===== config.mk =====
export PLATFORM = asap7
export DESIGN_NAME = hc05_at_sequencer
export DESIGN_NICKNAME = d
export VERILOG_FILES = /design/src/rtl/hc05_at_sequencer.sv
export SDC_FILE = /design/constraint.sdc
export NUM_CORES = 1
export LEC_CHECK = 0
export BUFFER_PORTS_ARGS = -buffer_cell BUFx4_ASAP7_75t_R
export CAP_MARGIN = 20
export CORE_ASPECT_RATIO = 0.7
export CORE_MARGIN = 2.5
export CORE_UTILIZATION = 54
export CORNER = BC
export CTS_CLUSTER_DIAMETER = 50
export CTS_CLUSTER_SIZE = 16
export DETAILED_ROUTE_END_ITERATION = 16
export GPL_TIMING_DRIVEN = 0
export PLACE_DENSITY = 0.79
export SLEW_MARGIN = 20
export SYNTH_ARGS = -nofsm -noshare
export SYNTH_HDL_FRONTEND = slang
export SYNTH_SLANG_ARGS = --single-unit

===== constraint.sdc =====
# times in ps, capacitances in fF
create_clock -name clk -period 273 [get_ports clk]
set_clock_uncertainty 15 [all_clocks]
set_input_delay 27.3 -clock clk [delete_from_list [all_inputs] [get_ports clk]]
set_output_delay 27.3 -clock clk [all_outputs]
set_load 2 [all_outputs]

===== src/rtl/hc05_at_sequencer.sv =====
// HC-05 boot-time AT-command sequencer and UART link arbiter.
// Optional "ERROR" reply detection is enabled by defining HC05_ERR_DETECT_EN.
module hc05_at_sequencer #(
    parameter int TIMEOUT_CYCLES   = 5000000,
    parameter int MAX_RETRY        = 3,
    parameter int KEY_SETUP_CYCLES = 50000,
    parameter int GAP_CYCLES       = 1000
) (
    input  logic       clk,
    input  logic       reset_n,
    input  logic       start,
    output logic [7:0] uart_tx_data,
    output logic       uart_tx_valid,
    input  logic       uart_tx_ready,
    input  logic [7:0] uart_rx_data,
    input  logic       uart_rx_valid,
    input  logic [7:0] host_tx_data,
    input  logic       host_tx_valid,
    output logic       host_tx_ready,
    output logic [7:0] host_rx_data,
    output logic       host_rx_valid,
    output logic       hc05_key,
    output logic       busy,
    output logic       done,
    output logic       fail,
    output logic [1:0] cmd_idx
);

    localparam int TMAX_A = (TIMEOUT_CYCLES > KEY_SETUP_CYCLES) ? TIMEOUT_CYCLES : KEY_SETUP_CYCLES;
    localparam int TMAX   = (TMAX_A > GAP_CYCLES) ? TMAX_A : GAP_CYCLES;
    localparam int TW     = $clog2(TMAX + 1);
    localparam int RW     = (MAX_RETRY < 1) ? 1 : $clog2(MAX_RETRY + 1);

    localparam logic [TW-1:0] TO_LAST  = TW'(TIMEOUT_CYCLES - 1);
    localparam logic [TW-1:0] KS_LAST  = TW'(KEY_SETUP_CYCLES - 1);
    localparam logic [TW-1:0] GAP_LAST = TW'(GAP_CYCLES - 1);
    localparam logic [RW-1:0] RETRY_MAX = RW'(MAX_RETRY);

    typedef enum logic [2:0] {
        S_IDLE, S_KEY_SETUP, S_SEND, S_WAIT, S_GAP, S_DONE, S_FAIL
    } state_t;

    function automatic logic [7:0] rom_byte(input logic [4:0] a);
        case (a)
            5'd0:  rom_byte = "A";
            5'd1:  rom_byte = "T";
            5'd2:  rom_byte = 8'h0D;
            5'd3:  rom_byte = 8'h0A;
            5'd4:  rom_byte = "A";
            5'd5:  rom_byte = "T";
            5'd6:  rom_byte = "+";
            5'd7:  rom_byte = "R";
            5'd8:  rom_byte = "O";
            5'd9:  rom_byte = "L";
            5'd10: rom_byte = "E";
            5'd11: rom_byte = "=";
            5'd12: rom_byte = "1";
            5'd13: rom_byte = 8'h0D;
            5'd14: rom_byte = 8'h0A;
            5'd15: rom_byte = "A";
            5'd16: rom_byte = "T";
            5'd17: rom_byte = "+";
            5'd18: rom_byte = "C";
            5'd19: rom_byte = "M";
            5'd20: rom_byte = "O";
            5'd21: rom_byte = "D";
            5'd22: rom_byte = "E";
            5'd23: rom_byte = "=";
            5'd24: rom_byte = "1";
            5'd25: rom_byte = 8'h0D;
            5'd26: rom_byte = 8'h0A;
            default: rom_byte = 8'h00;
        endcase
    endfunction

    function automatic logic [4:0] cmd_first(input logic [1:0] i);
        case (i)
            2'd0:    cmd_first = 5'd0;
            2'd1:    cmd_first = 5'd4;
            default: cmd_first = 5'd15;
        endcase
    endfunction

    function automatic logic [4:0] cmd_last(input logic [1:0] i);
        case (i)
            2'd0:    cmd_last = 5'd3;
            2'd1:    cmd_last = 5'd14;
            default: cmd_last = 5'd26;
        endcase
    endfunction

`ifdef HC05_ERR_DETECT_EN
    function automatic logic [7:0] err_char(input logic [2:0] n);
        case (n)
            3'd0:    err_char = "E";
            3'd1:    err_char = "R";
            3'd2:    err_char = "R";
            3'd3:    err_char = "O";
            default: err_char = "R";
        endcase
    endfunction

    logic [2:0] err_cnt_q, err_cnt_d;
`endif

    state_t        state_q, state_d;
    logic [TW-1:0] timer_q, timer_d;
    logic [4:0]    ptr_q, ptr_d;
    logic [1:0]    cmd_idx_q, cmd_idx_d;
    logic [RW-1:0] retry_q, retry_d;
    logic          o_seen_q, o_seen_d;
    logic [7:0]    host_rx_data_q, host_rx_data_d;
    logic          host_rx_valid_q, host_rx_valid_d;
    logic          hit_ok, hit_err, fwd;

    always_comb begin
        state_d         = state_q;
        timer_d         = (timer_q == '1) ? timer_q : timer_q + TW'(1);
        ptr_d           = ptr_q;
        cmd_idx_d       = cmd_idx_q;
        retry_d         = retry_q;
        o_seen_d        = o_seen_q;
`ifdef HC05_ERR_DETECT_EN
        err_cnt_d       = err_cnt_q;
`endif
        hit_ok          = 1'b0;
        hit_err         = 1'b0;
        fwd             = 1'b0;
        uart_tx_data    = 8'h00;
        uart_tx_valid   = 1'b0;
        host_tx_ready   = 1'b0;
        hc05_key        = 1'b0;
        busy            = 1'b0;
        done            = 1'b0;
        fail            = 1'b0;

        case (state_q)
            S_IDLE: begin
                if (start) begin
                    state_d   = S_KEY_SETUP;
                    cmd_idx_d = 2'd0;
                    retry_d   = '0;
                    ptr_d     = cmd_first(2'd0);
                end
            end
            S_KEY_SETUP: begin
                hc05_key = 1'b1;
                busy     = 1'b1;
                if (timer_q == KS_LAST) state_d = S_SEND;
            end
            S_SEND: begin
                hc05_key      = 1'b1;
                busy          = 1'b1;
                uart_tx_valid = 1'b1;
                uart_tx_data  = rom_byte(ptr_q);
                if (uart_tx_ready) begin
                    if (ptr_q == cmd_last(cmd_idx_q)) begin
                        state_d  = S_WAIT;
                        o_seen_d = 1'b0;
`ifdef HC05_ERR_DETECT_EN
                        err_cnt_d = 3'd0;
`endif
                    end else begin
                        ptr_d = ptr_q + 5'd1;
                    end
                end
            end
            S_WAIT: begin
                hc05_key = 1'b1;
                busy     = 1'b1;
                if (uart_rx_valid) begin
                    hit_ok   = o_seen_q && (uart_rx_data == "K");
                    o_seen_d = (uart_rx_data == "O");
`ifdef HC05_ERR_DETECT_EN
                    if (uart_rx_data == err_char(err_cnt_q)) begin
                        if (err_cnt_q == 3'd4) begin
                            hit_err   = 1'b1;
                            err_cnt_d = 3'd0;
                        end else begin
                            err_cnt_d = err_cnt_q + 3'd1;
                        end
                    end else begin
                        err_cnt_d = (uart_rx_data == "E") ? 3'd1 : 3'd0;
                    end
`endif
                end
                // OK has priority over both timeout and an ERROR reply
                if (hit_ok) begin
                    state_d = (cmd_idx_q == 2'd2) ? S_DONE : S_GAP;
                end else if (hit_err || timer_q == TO_LAST) begin
                    if (retry_q < RETRY_MAX) begin
                        retry_d = retry_q + RW'(1);
                        ptr_d   = cmd_first(cmd_idx_q);
                        state_d = S_SEND;
                    end else begin
                        state_d = S_FAIL;
                    end
                end
            end
            S_GAP: begin
                hc05_key = 1'b1;
                busy     = 1'b1;
                if (timer_q == GAP_LAST) begin
                    state_d   = S_SEND;
                    cmd_idx_d = cmd_idx_q + 2'd1;
                    retry_d   = '0;
                    ptr_d     = cmd_first(cmd_idx_q + 2'd1);
                end
            end
            S_DONE: begin
                done = 1'b1;
                if (start) begin
                    state_d   = S_KEY_SETUP;
                    cmd_idx_d = 2'd0;
                    retry_d   = '0;
                    ptr_d     = cmd_first(2'd0);
                end else begin
                    uart_tx_data  = host_tx_data;
                    uart_tx_valid = host_tx_valid;
                    host_tx_ready = uart_tx_ready;
                    fwd           = 1'b1;
                end
            end
            S_FAIL: begin
                fail = 1'b1;
                if (start) begin
                    state_d   = S_KEY_SETUP;
                    cmd_idx_d = 2'd0;
                    retry_d   = '0;
                    ptr_d     = cmd_first(2'd0);
                end
            end
            default: state_d = S_IDLE;
        endcase

        // Every state change restarts the shared timer
        if (state_d != state_q) timer_d = '0;

        host_rx_valid_d = fwd && uart_rx_valid;
        host_rx_data_d  = (fwd && uart_rx_valid) ? uart_rx_data : host_rx_data_q;
    end

    always_ff @(posedge clk or negedge reset_n) begin
        if (!reset_n) begin
            state_q         <= S_IDLE;
            timer_q         <= '0;
            ptr_q           <= '0;
            cmd_idx_q       <= '0;
            retry_q         <= '0;
            o_seen_q        <= 1'b0;
`ifdef HC05_ERR_DETECT_EN
            err_cnt_q       <= 3'd0;
`endif
            host_rx_data_q  <= 8'h00;
            host_rx_valid_q <= 1'b0;
        end else begin
            state_q         <= state_d;
            timer_q         <= timer_d;
            ptr_q           <= ptr_d;
            cmd_idx_q       <= cmd_idx_d;
            retry_q         <= retry_d;
            o_seen_q        <= o_seen_d;
`ifdef HC05_ERR_DETECT_EN
            err_cnt_q       <= err_cnt_d;
`endif
            host_rx_data_q  <= host_rx_data_d;
            host_rx_valid_q <= host_rx_valid_d;
        end
    end

    assign host_rx_data  = host_rx_data_q;
    assign host_rx_valid = host_rx_valid_q && (state_q == S_DONE);
    assign cmd_idx       = cmd_idx_q;

endmodule


After elaboration in Yosys (flattened, before gate mapping)

Memories as Yosys holds them, arrays and structs flattened.
Cells that the tools add are included.

Output and inout bits: 25
Word-level logic and storage cells: 107
Flip-flop bits (word level): 45
Memories: 1
Input bits: 22
Memory bits (read-only): 224

Mux-type cells: 50
$add $sub $neg: 4
Reduce and logical (&&, ||, !) cells: 16
Equal/unequal tests: 27
Magnitude comparators: 1

Memories:

| memory           | words | width | rd ports | clocked after memory_dff | wr ports | RTL line | text |
|---|---|---|---|---|---|---|---|
| (name not given) | 32    | 7     | 1        | 0                        | 0        | 44       | `case (a)` |

Operators with widths:

| cell                  | number |
|---|---|
| $eq 23x23->1 const B  | 2 |
| $mux 23               | 2 |
| $mux 5                | 9 |
| $mux 3                | 8 |
| $add 23x1->23 const B | 1 |
| $eq 23x10->1 const B  | 1 |
| $eq 23x16->1 const B  | 1 |
| $pmux 5 s4            | 1 |
| $eq 8x7->1 const B    | 2 |
| $ne 2x2->1 const B    | 8 |
| $pmux 4 s2            | 2 |
| $pmux 8 s2            | 1 |
| $pmux 3 s5            | 1 |
| $mux 1                | 14 |
| $mux 2                | 6 |
| $pmux 5 s2            | 1 |
| $eq 3x3->1 const B    | 3 |
| $mux 8                | 1 |
| $reduce_and 8->1      | 1 |
| $eq 3x2->1 const B    | 2 |
| $pmux 2 s3            | 1 |
| $reduce_and 6->1      | 1 |
| $add 5x1->5 const B   | 1 |
| $eq 5x5->1            | 1 |
| 19 further kinds      | 27 |

Longest topological paths before layout

Gate-level depths: netlist of run 1.

Word-level depth: 10
Depth in mapped cells: 9
Depth with buffers taken out: 7

Worst setup path after synthesis of run 1

OpenSTA, ideal clock, no wires.

Kind: register to register
Start: reg timer_q[2]
End: reg timer_q[18]
Setup time: 14.6 ps
Data arrival time: 257.2 ps
Buffers on the path: 2
Required time: 243.4 ps
Setup slack: -13.9 ps
Stages on the path, launching flop included: 10
Period minus slack after synthesis: 286.9 ps
Cell sequence: DFFASRHQNx1 > OR5x1 > BUFx3 > OR4x1 > OR3x2 > AO21x2 > OR3x1 > BUFx3 > XOR2x2 > AND2x2

Longest elaborated chain between the ends: 6
Elaborated cells between the ends (all ways): 14
Those cells by class: add/sub: 1; eq/ne: 6; mux: 7

RTL lines:

| element                                         | RTL line | text |
|---|---|---|
| start: declaration                              | 107      | `logic [TW-1:0] timer_q, timer_d;` |
| start signal: assignment                        | 258      | `timer_q <= timer_d;` |
| $eq 23x23->1                                    | 190      | `end else if (hit_err \|\| timer_q == TO_LAST) begin` |
| $mux 3                                          | 190      |  |
| $mux 3                                          | 188      | `if (hit_ok) begin` |
| $pmux 3 s5                                      | 137      | `case (state_q)` |
| $ne 3x3->1                                      | 237      | `if (state_d != state_q) timer_d = '0;` |
| $ne 2x1->1 (no line) or $mux 23 (tied branches) | -        |  |

Parallel ways exist; a longest one is shown, timed or not. The select of a mux whose other input is x is not followed.
A chain may end at the register's enable or synchronous reset.

Final worst setup path of run 1

Start: reg ptr_q[2]
End: out uart_tx_data[3]

Longest elaborated chain between the ends: 2

RTL lines:

| element                  | RTL line | text |
|---|---|---|
| start: declaration       | 108      | `logic [4:0] ptr_q, ptr_d;` |
| start signal: assignment | 259      | `ptr_q <= ptr_d;` |
| $mem_v2 32x7             | -        |  |
| $pmux 8 s2               | 137      |  |
| end: declaration         | 12       | `output logic [7:0] uart_tx_data,` |

No other way between the ends.

==> summary.md, run 1 <==
The flow ran to the end, but the final reports show violations. The checks that failed: setup timing. Of the available clock period, the critical path in the final layout requires 103%.

The number of H-tree levels came out at 2. The path class of the tightest hold or removal check is in -> reg. Counting every sink on the clock net gives 45. The logs give 0 for the max-slew violation count and 605 for the final non-filler cell total.

The pre-antenna-repair detailed-routing pass consisted of 4 iterations. Clock tree synthesis selected as its root buffer the cell BUFx4_ASAP7_75t_R. For the post-layout total power, the log shows 0.615 mW. The run gives 45 ps as the clock insertion delay at the later pin of the skew report.

In this run the critical register-to-register path is captured at timer_q[18]$_DFFE_PN0P_. 47 I/O pins were placed. The beginning of the worst hold path was uart_tx_ready. Counting flops and latches in the post-synthesis netlist gives 45. The logs give 1 for the number of warnings issued by yosys and 90.5 um^2 for the core box area. Of all nets on the critical path, the largest fanout is 6. The final setup violation count was 5.

Once the floorplan was initialized, standard cells occupied 56.4% of the core. For this block, the initial DRC count from the detailed router was 123. The detail route stage leaves a number of antenna-violating nets equal to 0.

For hold timing, the worst endpoint is o_seen_q$_DFFE_PN0P_. The via count of the first global-routing pass came out at 3785. The detailed router placed 4356 vias in this run. The arrival time at the worst endpoint was 240 ps. The most used flip-flop cell after synthesis is DFFASRHQNx1_ASAP7_75t_R. The wire length per cell after detailed routing is 2.06 um.

The endpoint required time on the critical path is 231 ps, and the net total in the final layout is 568. The share of the yosys chip area belonging to registers was 33.4%. After floorplanning, the core was divided into 29 placement rows. The chip height works out to 13.1 um.

The cell count after placement is 554. For this design the static power due to leakage is 42.5 nW. The worst setup path is captured at a primary output. For the wire length after detailed routing, the log shows 1250 um. Sort of element at the start of the critical path: a flip-flop.

The wire length of the first global-routing pass was 1940 um. The tools report the critical register-to-register path startpoint as timer_q[4]$_DFFE_PN0P_. Summed over all nets, wire length on M4 after detailed routing comes to 201 um.

Compared with the post-synthesis result, the final layout area differs by 27.3%. Buffers inserted during clock tree synthesis total 5. For the clock tree buffer depth, the log shows 2. The netlist uses 42 different library cells. Entering global routing, the biggest net connects 46 pins. The clock transition at the register clock pins on the worst setup and hold paths after CTS works out to 20 ps.

TritonCTS built the clock tree. The transition time at the pin with the least slew margin is 145 ps, and the total routing usage reported by global routing is 6.71%. The number of instances in the synthesized netlist is 406. The worst pin sits at a relative slew slack of 54.8%. The power density over the cells is 9470 mW/mm^2.

The tools report the number of hold-slack violations in the final timing report as 0. The number of filler instances in the final layout came out at 481. The kind of critical path is reg -> out.

Setup repair after global routing could not meet its margin everywhere. The cell count of the worst reg-to-reg path came out at 9. The area of the multi-input gates is 30.2 um^2, and the sequential cell area is 17.1 um^2. The synthesized area per cell works out to 0.126 um^2.

The tool flagged a number of max-cap violations equal to 0. The aggregate global routing overflow was 0; the share of flip-flops with an asynchronous set or reset after synthesis was 100%. Share of cells above drive strength 1: 39.5%.

Counting instances, the worst hold path has a depth of 4. Routability-driven placement finished with a final weighted congestion of 0.576. In the routed layout, each cell is associated on average with a via count of 7.20. The HPWL reported at the end of detailed placement came out at 914 um.

The slack of the worst reg-to-reg path is -0.3 ps, and the die outline area is 218 um^2. For the wire length on M3, the log shows 564 um. The detailed router put a total of 436 um of wire on M2. The repair_antennas step left the layout with diodes totalling 0. For the setup slack after layout, the log shows -9.28 ps.

Static timing analysis puts the maximum clock frequency at 3540 MHz. Buffers placed on the I/O ports in this run total 46. The post-route minimum period was 282 ps. The tools report the number of remaining DRC errors as 0. The die is 16.6 um wide. Across the VDD grid, the largest voltage drop is 0.00428 V. The mapped netlist covers 51.0 um^2.
cell type report:
cell class,instances,area share [%]
buffer,26,4.02
clock buffer,6,1.14
clock inverter,2,0.292
inverter,43,3.01
multi-input combinational,290,46.6
sequential,45,26.3
tap,58,2.60
tie,45,3.03
timing repair buffer,90,13.1
critical path, cell delays in order (launching register included):
cell and delay [ps]:
DFFASRHQNx1_ASAP7_75t_R 55, AND2x2_ASAP7_75t_R 21, AO21x1_ASAP7_75t_R 16, OR2x2_ASAP7_75t_R 16
OA211x2_ASAP7_75t_R 24, AO221x1_ASAP7_75t_R 25, AO32x1_ASAP7_75t_R 24, BUFx4f_ASAP7_75t_R 14
cell usage in the layout (no fill, tap or decap), drive strengths merged, types with 6 or more instances in the layout:
cell	instances
AND4	14
BUF	122
NAND2	17
XNOR2	6
OR3	29
NOR2	19
OA211	10
INV	45
OR2	13
AO221	6
OAI21	16
AND3	34
NOR3	7
DFFASRHQN	45
XOR2	7
AO32	9
AO21	42
OA21	8
AND2	26
TIEHI	45
synthesized netlist by cell type (3+ instances only):
cell	count	area, um^2
AND2x2_ASAP7_75t_R	25	2.19
AND3x1_ASAP7_75t_R	33	2.89
AND4x1_ASAP7_75t_R	13	1.33
AND5x1_ASAP7_75t_R	4	0.467
AO21x1_ASAP7_75t_R	41	3.59
AO221x1_ASAP7_75t_R	6	0.875
AO32x1_ASAP7_75t_R	9	1.05
AOI21x1_ASAP7_75t_R	5	0.583
BUFx2_ASAP7_75t_R	18	1.31
BUFx3_ASAP7_75t_R	8	0.700
DFFASRHQNx1_ASAP7_75t_R	45	17.1
INVx1_ASAP7_75t_R	43	1.88
NAND2x1_ASAP7_75t_R	17	1.49
NOR2x1_ASAP7_75t_R	19	1.66
NOR3x1_ASAP7_75t_R	7	1.12
OA211x2_ASAP7_75t_R	10	1.17
OA21x2_ASAP7_75t_R	8	0.816
OAI21x1_ASAP7_75t_R	16	1.87
OR2x2_ASAP7_75t_R	11	0.962
OR3x1_ASAP7_75t_R	27	2.36
OR4x1_ASAP7_75t_R	3	0.306
OR5x1_ASAP7_75t_R	3	0.350
XNOR2x2_ASAP7_75t_R	4	0.642
XOR2x2_ASAP7_75t_R	7	1.12
repair_timing:
| action | in CTS | in global routing |
|---|---|---|
| gates cloned | 0 | 1 |
| setup buffers | 24 | 4 |
| hold buffers | 15 | 0 |
| setup endpoints to repair | 30 | 24 |
| pin swaps | 7 | 5 |
| gates resized for setup | 21 | 19 |
| hold endpoints to repair | 54 | 0 |
cells by family after synthesis:
family          Yosys count  share of synthesized area (%)
other cells               1                         0.0857
buf+inv                  70                           7.92
simple gates            173                           32.4
fa+ha+maj                 1                          0.257
flops                    45                           33.4
xor+xnor                 13                           4.14
compound gates          103                           21.8
state kept, by name, indices dropped and copies added (netlist names):
register	count
timer_q	23
o_seen_q	1
state_q	3
ptr_q	5
host_rx_valid_q	1
host_rx_data	8
retry_q	2
cmd_idx	2
stage by stage:
stage | worst slack [ps] | TNS [ps] | hold slack [ps] | utilization (%) | cell area, um^2
CTS | -9.69 | -26.7 | 0.0161 | 70.8 | 64.1
detailed placement | -18.1 | -111 | 29.6 | 65.6 | 59.3
floorplan | -7.61 | -9.73 | -4.60 | - | 52.9
finish | -9.28 | -22.2 | 1.31 | 71.8 | 65.0
global route | -16.1 | -74.7 | 1.01 | 71.8 | 65.0
global placement | -18.1 | -87.5 | 29.5 | 65.6 | 59.3
how the worst max path moves through the flow:
stage | startpoint | end
floorplan | timer_q[2]$_DFFE_PN0P_ | timer_q[18]$_DFFE_PN0P_
global placement | timer_q[1]$_DFFE_PN0P_ | timer_q[18]$_DFFE_PN0P_
detailed placement | timer_q[1]$_DFFE_PN0P_ | timer_q[18]$_DFFE_PN0P_
CTS | ptr_q[2]$_DFFE_PN0P_ | uart_tx_data[1]
global route | ptr_q[2]$_DFFE_PN0P_ | uart_tx_data[3]
finish | ptr_q[2]$_DFFE_PN0P_ | uart_tx_data[3]
routing by layer:
| layer | track usage (%) | vias up | part of all wire (%) |
|---|---|---|---|
| M6 | 0 | 0 | 0 |
| M3 | 12.1 | 350 | 45 |
| M7 | 0 | - | 0 |
| M2 | 15.9 | 2299 | 35 |
| M1 | - | 1660 | - |
| M4 | 2.84 | 45 | 16 |
| M5 | 1.85 | 2 | 3.8 |
where the power goes:
part | leakage (nW) | total [mW] | switching (mW) | internal, mW
Sequential | 4.62 | 0.189 | 0.0120 | 0.177
Clock | 0.756 | 0.162 | 0.0879 | 0.0741
Combinational | 37.2 | 0.264 | 0.127 | 0.137
Total | 42.5 | 0.615 | 0.227 | 0.388
(Power assumes the default switching activity.)
==> inputs of run 2 (changes only) <==
--- a/config.mk
+++ b/config.mk
@@ -7,7 +7,7 @@
 export LEC_CHECK = 0
 export BUFFER_PORTS_ARGS = -buffer_cell BUFx4_ASAP7_75t_R
 export CAP_MARGIN = 20
-export CORE_ASPECT_RATIO = 0.7
+export CORE_ASPECT_RATIO = 0.5
 export CORE_MARGIN = 2.5
 export CORE_UTILIZATION = 54
 export CORNER = BC
==> summary.md, run 2 (same netlist as run 1, synthesis figures left out) <==
Die outline area: 223 um^2. Dividing total power by cell area gives a power density of 9320 mW/mm^2. TritonCTS built the clock tree. In the final design database the tool counted 572 nets.

The number of buffers created by CTS is 5. Wire length of the first global-routing pass: 1800 um. The run gives 57.6% as the starting utilization of the core area. In the layout the commonest cells are BUFx4_ASAP7_75t_R, DFFASRHQNx1_ASAP7_75t_R, TIEHIx1_ASAP7_75t_R. For the worst setup path, the data arrival time is 238 ps. The tools report the highest ir drop seen on vdd as 0.00324 V.

The worst path needs 280 ps of the cycle, external delays included. The area growth from synthesis to layout is 27.5%. Headroom to the max-slew limit came out at 52.1%. The clock passes through at most 2 buffers. Along the worst path, the maximum fanout reaches 5. The x dimension of the die works out to 18.7 um. At the pin with the least slew margin, the transition time is 153 ps. The count of nets left with antenna violations once routing finished came out at 0.

The run gives 2 as the number of H-tree levels. The tools report the HPWL reported at the end of detailed placement as 846 um. The type of destination of the critical path was a primary output.

The via-per-instance ratio is 7.30. The count of boundary I/O pins came out at 47. The chip height came out at 11.9 um. The tools report the achievable clock frequency as 3570 MHz. The worst hold path belongs to the class in -> reg.

Input and output buffers added on the ports amount to 46. The setup slack after layout was -6.82 ps. The flow ran to the end, but the final reports show violations. The pre-antenna-repair detailed-routing pass consisted of 3 iterations. The sequential cell area was 17.1 um^2.

The endpoint required time on the critical path is 231 ps, and the iteration-0 DRC count of the detailed router is 61. After filler insertion, the fill cell instance count of the layout stands at 482. Number of hold-slack violations in the final timing report: 0. Setup repair after global routing could not meet its margin everywhere.

The area of the multi-input gates came out at 30.1 um^2. The kind of critical path was reg -> out. Clock tree synthesis selected as its root buffer the cell BUFx4_ASAP7_75t_R.

The max-slew violation count is 0, and the wire length per cell after detailed routing is 1.94 um. The tools report the cell leakage power as 42.4 nW. The final setup violation count was 14; the count of maximum capacitance violations was 0. The via count of the first global-routing pass is 3797. For this design, the sink count on the clock tree is 45.

Entering global routing, the biggest net connects 46 pins. The logs give 3.03 ps for the worst hold margin and 88.5 um^2 for the core box area. The number of antenna diodes in the final layout is 0. The tools report the standard cell area after detailed placement as 59.0 um^2. The library cell used most frequently in the layout, excluding fill and tap cells, is BUFx4_ASAP7_75t_R. Total vias in the final route: 4370.

Cells with a size suffix above 1 make up 39.4% of the layout. The site row count came out at 24. Measured on the finished design, the core utilization comes to 73.5%. The tools report the sum of negative setup slack as -47.6 ps. The most flop-heavy register was timer_q. After layout, the worst path uses 102% of the clock period.

Before CTS, the worst setup slack after placement is -16.7 ps. Summed over all layers, the routed wires come to 1160 um. For this run, the total global-route usage over all layers was measured as 6.15%. STA classifies the critical path startpoint as a flip-flop. The number of remaining DRC errors is 0, and the clock transition at the register clock pins on the worst setup and hold paths after CTS is 23 ps. After routing the design area is 65.0 um^2. The register with the most flip-flops in the layout has 23 of them. Clock latency on the worst-skew pair, taken at its later pin, is 46 ps.

The aggregate global routing overflow came out at 0. Final weighted congestion of routability-driven global placement: 0.543. The checks that failed: setup timing.
==> run 2: cell types whose count changed in the layout (fill, tap and decap cells not counted), sizes merged <==
cell | previous run | this run
BUF | 122 | 125
CKINVDC | 0 | 1
==> run 2: layout make-up <==
| type | instances | share of cell area, % |
|---|---|---|
| clock inverter | 3 | 0.807 |
| sequential | 45 | 26.2 |
| timing repair buffer | 94 | 13.5 |
| buffer | 26 | 4.17 |
| inverter | 43 | 3.07 |
| multi-input combinational | 290 | 46.2 |
| tap | 48 | 2.15 |
| clock buffer | 5 | 0.785 |
| tie | 45 | 3.03 |
==> run 2: critical path, cell delays in order (launching register included) <==
cell                     delay [ps]
DFFASRHQNx1_ASAP7_75t_R          56
BUFx3_ASAP7_75t_R                21
AND2x2_ASAP7_75t_R               19
XNOR2x2_ASAP7_75t_R              26
AO21x1_ASAP7_75t_R               14
AO221x1_ASAP7_75t_R              19
AO32x1_ASAP7_75t_R               23
BUFx4f_ASAP7_75t_R               14
==> run 2: repair_timing <==
action	in CTS	in global routing
setup buffers	15	14
resized for setup	21	21
endpoints found under the setup margin	29	27
pin swaps	3	11
cloned	0	3
endpoints found under the hold margin	54	0
hold buffers	16	0
==> run 2: metal layers <==
metal | share of wire [%] | wire length (um) | GRT usage (%) | up-vias
M1 | - | - | - | 1669
M5 | 4.6 | 54 | 2.07 | 0
M2 | 39 | 455 | 14.2 | 2387
M4 | 8.0 | 93 | 1.10 | 41
M3 | 48 | 560 | 12.3 | 273
M6 | 0 | 0 | 0 | 0
M7 | 0 | 0 | 0 | -
==> run 2: per-stage QoR <==
step                      power [mW]  std cells
final                          0.607        599
after global routing           0.626        599
after CTS                      0.583        583
after detailed placement       0.407        544
after global placement         0.406        544
after floorplan                0.368        450
==> run 2: worst paths after layout <==
| check | startpoint | to | depth (start not counted) | slack [ps] |
|---|---|---|---|---|
| min reg2reg | host_rx_data[1]$_DFFE_PN0P_ | host_rx_data[1]$_DFFE_PN0P_ | 2 | 33 |
| max | ptr_q[2]$_DFFE_PN0P_ | uart_tx_data[3] | 7 | -7 |
| max in group asynchronous | reset_n | timer_q[22]$_DFFE_PN0P_ | 3 | 192 |
| max reg2reg | timer_q[18]$_DFFE_PN0P_ | timer_q[12]$_DFFE_PN0P_ | 9 | -7 |
| min | start | state_q[2]$_DFF_PN0_ | 4 | 3 |
| min in group asynchronous | reset_n | host_rx_data[0]$_DFFE_PN0P_ | 3 | 18 |
==> run 2: power by group <==
part	internal (mW)	switching, mW
Clock	0.0540	0.0964
Combinational	0.143	0.124
Sequential	0.177	0.0114
Total	0.375	0.232
==> inputs of run 3 (changes only) <==
--- a/config.mk
+++ b/config.mk
@@ -8,14 +8,13 @@
 export BUFFER_PORTS_ARGS = -buffer_cell BUFx4_ASAP7_75t_R
 export CAP_MARGIN = 20
 export CORE_ASPECT_RATIO = 0.5
-export CORE_MARGIN = 2.5
-export CORE_UTILIZATION = 54
+export CORE_UTILIZATION = 59
 export CORNER = BC
 export CTS_CLUSTER_DIAMETER = 50
 export CTS_CLUSTER_SIZE = 16
 export DETAILED_ROUTE_END_ITERATION = 16
 export GPL_TIMING_DRIVEN = 0
-export PLACE_DENSITY = 0.79
+export PLACE_DENSITY = 0.82
 export SLEW_MARGIN = 20
 export SYNTH_ARGS = -nofsm -noshare
 export SYNTH_HDL_FRONTEND = slang
==> constraint.sdc (replaced) <==
# times in ps, capacitances in fF
create_clock -name clk -period 320 [get_ports clk]
set_clock_uncertainty 15 [all_clocks]
set_input_delay 32 -clock clk [delete_from_list [all_inputs] [get_ports clk]]
set_output_delay 32 -clock clk [all_outputs]
set_load 2 [all_outputs]
==> summary.md, run 3 (same netlist as run 1, synthesis figures left out) <==
The cell type of the slowest stage on the worst timing path was DFFASRHQNx1_ASAP7_75t_R. The worst setup path is captured at a primary output. 47 I/O pins were placed. For the endpoint required time on the critical path, the log shows 273 ps. The register with the most flip-flops in the layout has 23 of them. The routed layout has 4171 vias. The run gives 262 ps as the arrival time at the worst endpoint. The H-tree was split into 2 levels. The internal power is 0.288 mW, and the via count of the first global-routing pass is 3736. The final weighted congestion of routability-driven global placement was 0.601.

The run gives 533 as the net total in the final layout. The starting utilization of the core area was 60.0%. The highest ir drop seen on vdd is 0.00271 V, and the wire length on M2 is 390 um. In the detailed route, the total length drawn on M3 is 491 um. Counting the fill cells in the layout gives 528. The fraction of the core area covered by cells at the end of the flow is 71.3%, and the sequential cell area is 17.1 um^2. The count of maximum capacitance violations was 0. The x dimension of the die was 15.2 um; the core box area was 85.0 um^2.

The critical path contains buffers and inverters numbering 3 combined. The library cells used most frequently in the layout, excluding fill and tap cells, are BUFx4_ASAP7_75t_R, DFFASRHQNx1_ASAP7_75t_R, TIEHIx1_ASAP7_75t_R. Summing all multi-input logic gate instances after layout gives 29.9 um^2. After detailed routing, the number of remaining DRC violations is 0. The number of antenna diodes in the final layout is 0. The logs give 0 for the number of hold-slack violations in the final timing report and 27.2% for the clock share of power. timer_q holds more flip-flops than any other register. Standard cell area after detailed placement: 59.0 um^2.

TritonCTS built the clock tree. Longest individual stage delay on the worst path: 61 ps. Final critical-path share of the clock period: 96.7%. The power share of the combinational group is 36.9%. In this run the worst hold path is classified as in -> reg. The synthesis-to-finish area growth came out at 18.9%. Wire segments on M4 add up to 108 um in the final route. The routed design has 1020 um of wire. The run finished with clean final reports. The detail route stage leaves a number of antenna-violating nets equal to 0.

The max-slew violation count was 0. In this run, CTS created clock tree buffers numbering 5. Clock-pin slew was measured on the worst setup and hold paths at 22 ps. In this run switching power makes up 39.3% of total power. Largest driver fanout on the critical path: 10. Setup repair after global routing left no endpoint under its margin. Leaving out fill and tap cells, the most frequent cell in the layout is BUFx4_ASAP7_75t_R. The clock tree buffer depth is 2.

The sort of element at the start of the critical path was a flip-flop. The floorplan has 24 rows. The kind of critical path was reg -> out.

The transition time at the pin with the least slew margin was 69.4 ps; the worst hold margin was 1.68 ps. The logs give 60.7 um^2 for the final design instance area without fill and 36.3 nW for the cell leakage power. At the later pin of the worst-skew pair, clock insertion delay measures 47 ps. The share of total power dissipated in sequential elements is 35.9%. Walking the worst path, the cells encountered are INVx1 > BUFx2 > OA211x2 > AO21x1 > AO221x1 > AO32x1 > BUFx4. The sum of negative setup slack came out at 0 ps. For this design the ratio of total power to cell area is 7830 mW/mm^2. For the total number of clock tree sinks, the log shows 45. In this run the clock root is driven by a BUFx4_ASAP7_75t_R. After clock tree synthesis, the repair step resized 0 gates. The quantity of hold-fixing buffers added after cts is 8. Port buffering added 46 buffers. The aggregate global routing overflow is 0, and the die outline area is 130 um^2. The first detailed-routing pass ran for 4 iterations.

The completed layout was analyzed and its total power is 0.475 mW. The post-route minimum period works out to 309 ps. Setup violations remaining at the end of the flow were counted as 0.

Using the TritonRoute via totals, the vias-per-cell ratio works out to 7.45. On the critical path the largest part of the delay comes from compound AO/OA/AOI/OAI gates. The buffers inserted during post-CTS setup optimization is 0, and the largest net degree at the start of global routing is 32. The HPWL reported at the end of detailed placement is 769 um. The net switching power is 0.187 mW, and the worst slew margin relative to its limit is 78.3%. The die is 8.58 um tall. The wire length of the first global-routing pass is 1700 um, and the wire length per cell after detailed routing is 1.82 um. The share of cells above drive strength 1 came out at 32.6%. After the first detailed-routing iteration, the DRC count stood at 158.

The logs give 9.75% for the total routing usage reported by global routing and 3230 MHz for the achievable clock frequency.
run 3: final timing paths:
| kind | start | to | slack, ps | cells after the start |
|---|---|---|---|---|
| max in group asynchronous | reset_n | ptr_q[2]$_DFFE_PN0P_ | 238 | 4 |
| worst max register to register | timer_q[2]$_DFFE_PN0P_ | timer_q[18]$_DFFE_PN0P_ | 18 | 9 |
| min in group asynchronous | reset_n | timer_q[2]$_DFFE_PN0P_ | 2 | 3 |
| worst max-delay path | ptr_q[4]$_DFFE_PN0P_ | uart_tx_data[2] | 11 | 7 |
| worst min-delay path | uart_rx_data[2] | o_seen_q$_DFFE_PN0P_ | 2 | 4 |
| worst min register to register | host_rx_data[0]$_DFFE_PN0P_ | host_rx_data[0]$_DFFE_PN0P_ | 33 | 2 |
run 3: layout make-up:
class | count | share of cell area, %
Multi-Input combinational cell | 290 | 49.3
Sequential cell | 45 | 28.1
Timing Repair Buffer | 54 | 8.70
Buffer | 27 | 3.56
Tie cell | 45 | 3.25
Inverter | 43 | 3.10
Tap cell | 48 | 2.31
Clock inverter | 3 | 0.865
Clock buffer | 5 | 0.841
run 3: worst register-to-register path, stage by stage, from the launching register on:
cell and delay [ps]:
DFFASRHQNx1_ASAP7_75t_R 60, OR5x1_ASAP7_75t_R 35, BUFx3_ASAP7_75t_R 19, OR4x1_ASAP7_75t_R 28, OR3x2_ASAP7_75t_R 29, AO21x2_ASAP7_75t_R 22, OR3x1_ASAP7_75t_R 21, BUFx3_ASAP7_75t_R 19
XOR2x2_ASAP7_75t_R 27, AND2x2_ASAP7_75t_R 14
run 3: metrics by stage:
step                      setup slack [ps]  instances
after floorplan                       33.1        450
after global placement                25.4        544
after detailed placement              24.6        544
after CTS                             11.2        560
after global routing                  2.53        560
final                                 10.6        560
run 3: per-layer routing:
| layer | track usage, % | up-vias | part of all wire, % |
|---|---|---|---|
| M1 | - | 1592 | - |
| M7 | 0 | - | 0.098 |
| M5 | 2.36 | 2 | 2.7 |
| M6 | 0 | 2 | 0 |
| M4 | 2.05 | 35 | 11 |
| M2 | 23.8 | 2250 | 38 |
| M3 | 19.2 | 290 | 48 |
run 3: power by group through the flow:
stage | combinational (mW) | clock, mW | sequential, mW
3_5_place_dp | 0.172 | 0 | 0.175
6_report | 0.175 | 0.129 | 0.171
2_1_floorplan | 0.142 | 0 | 0.172
5_1_grt | 0.183 | 0.136 | 0.172
4_1_cts | 0.174 | 0.129 | 0.171
3_3_place_gp | 0.171 | 0 | 0.175
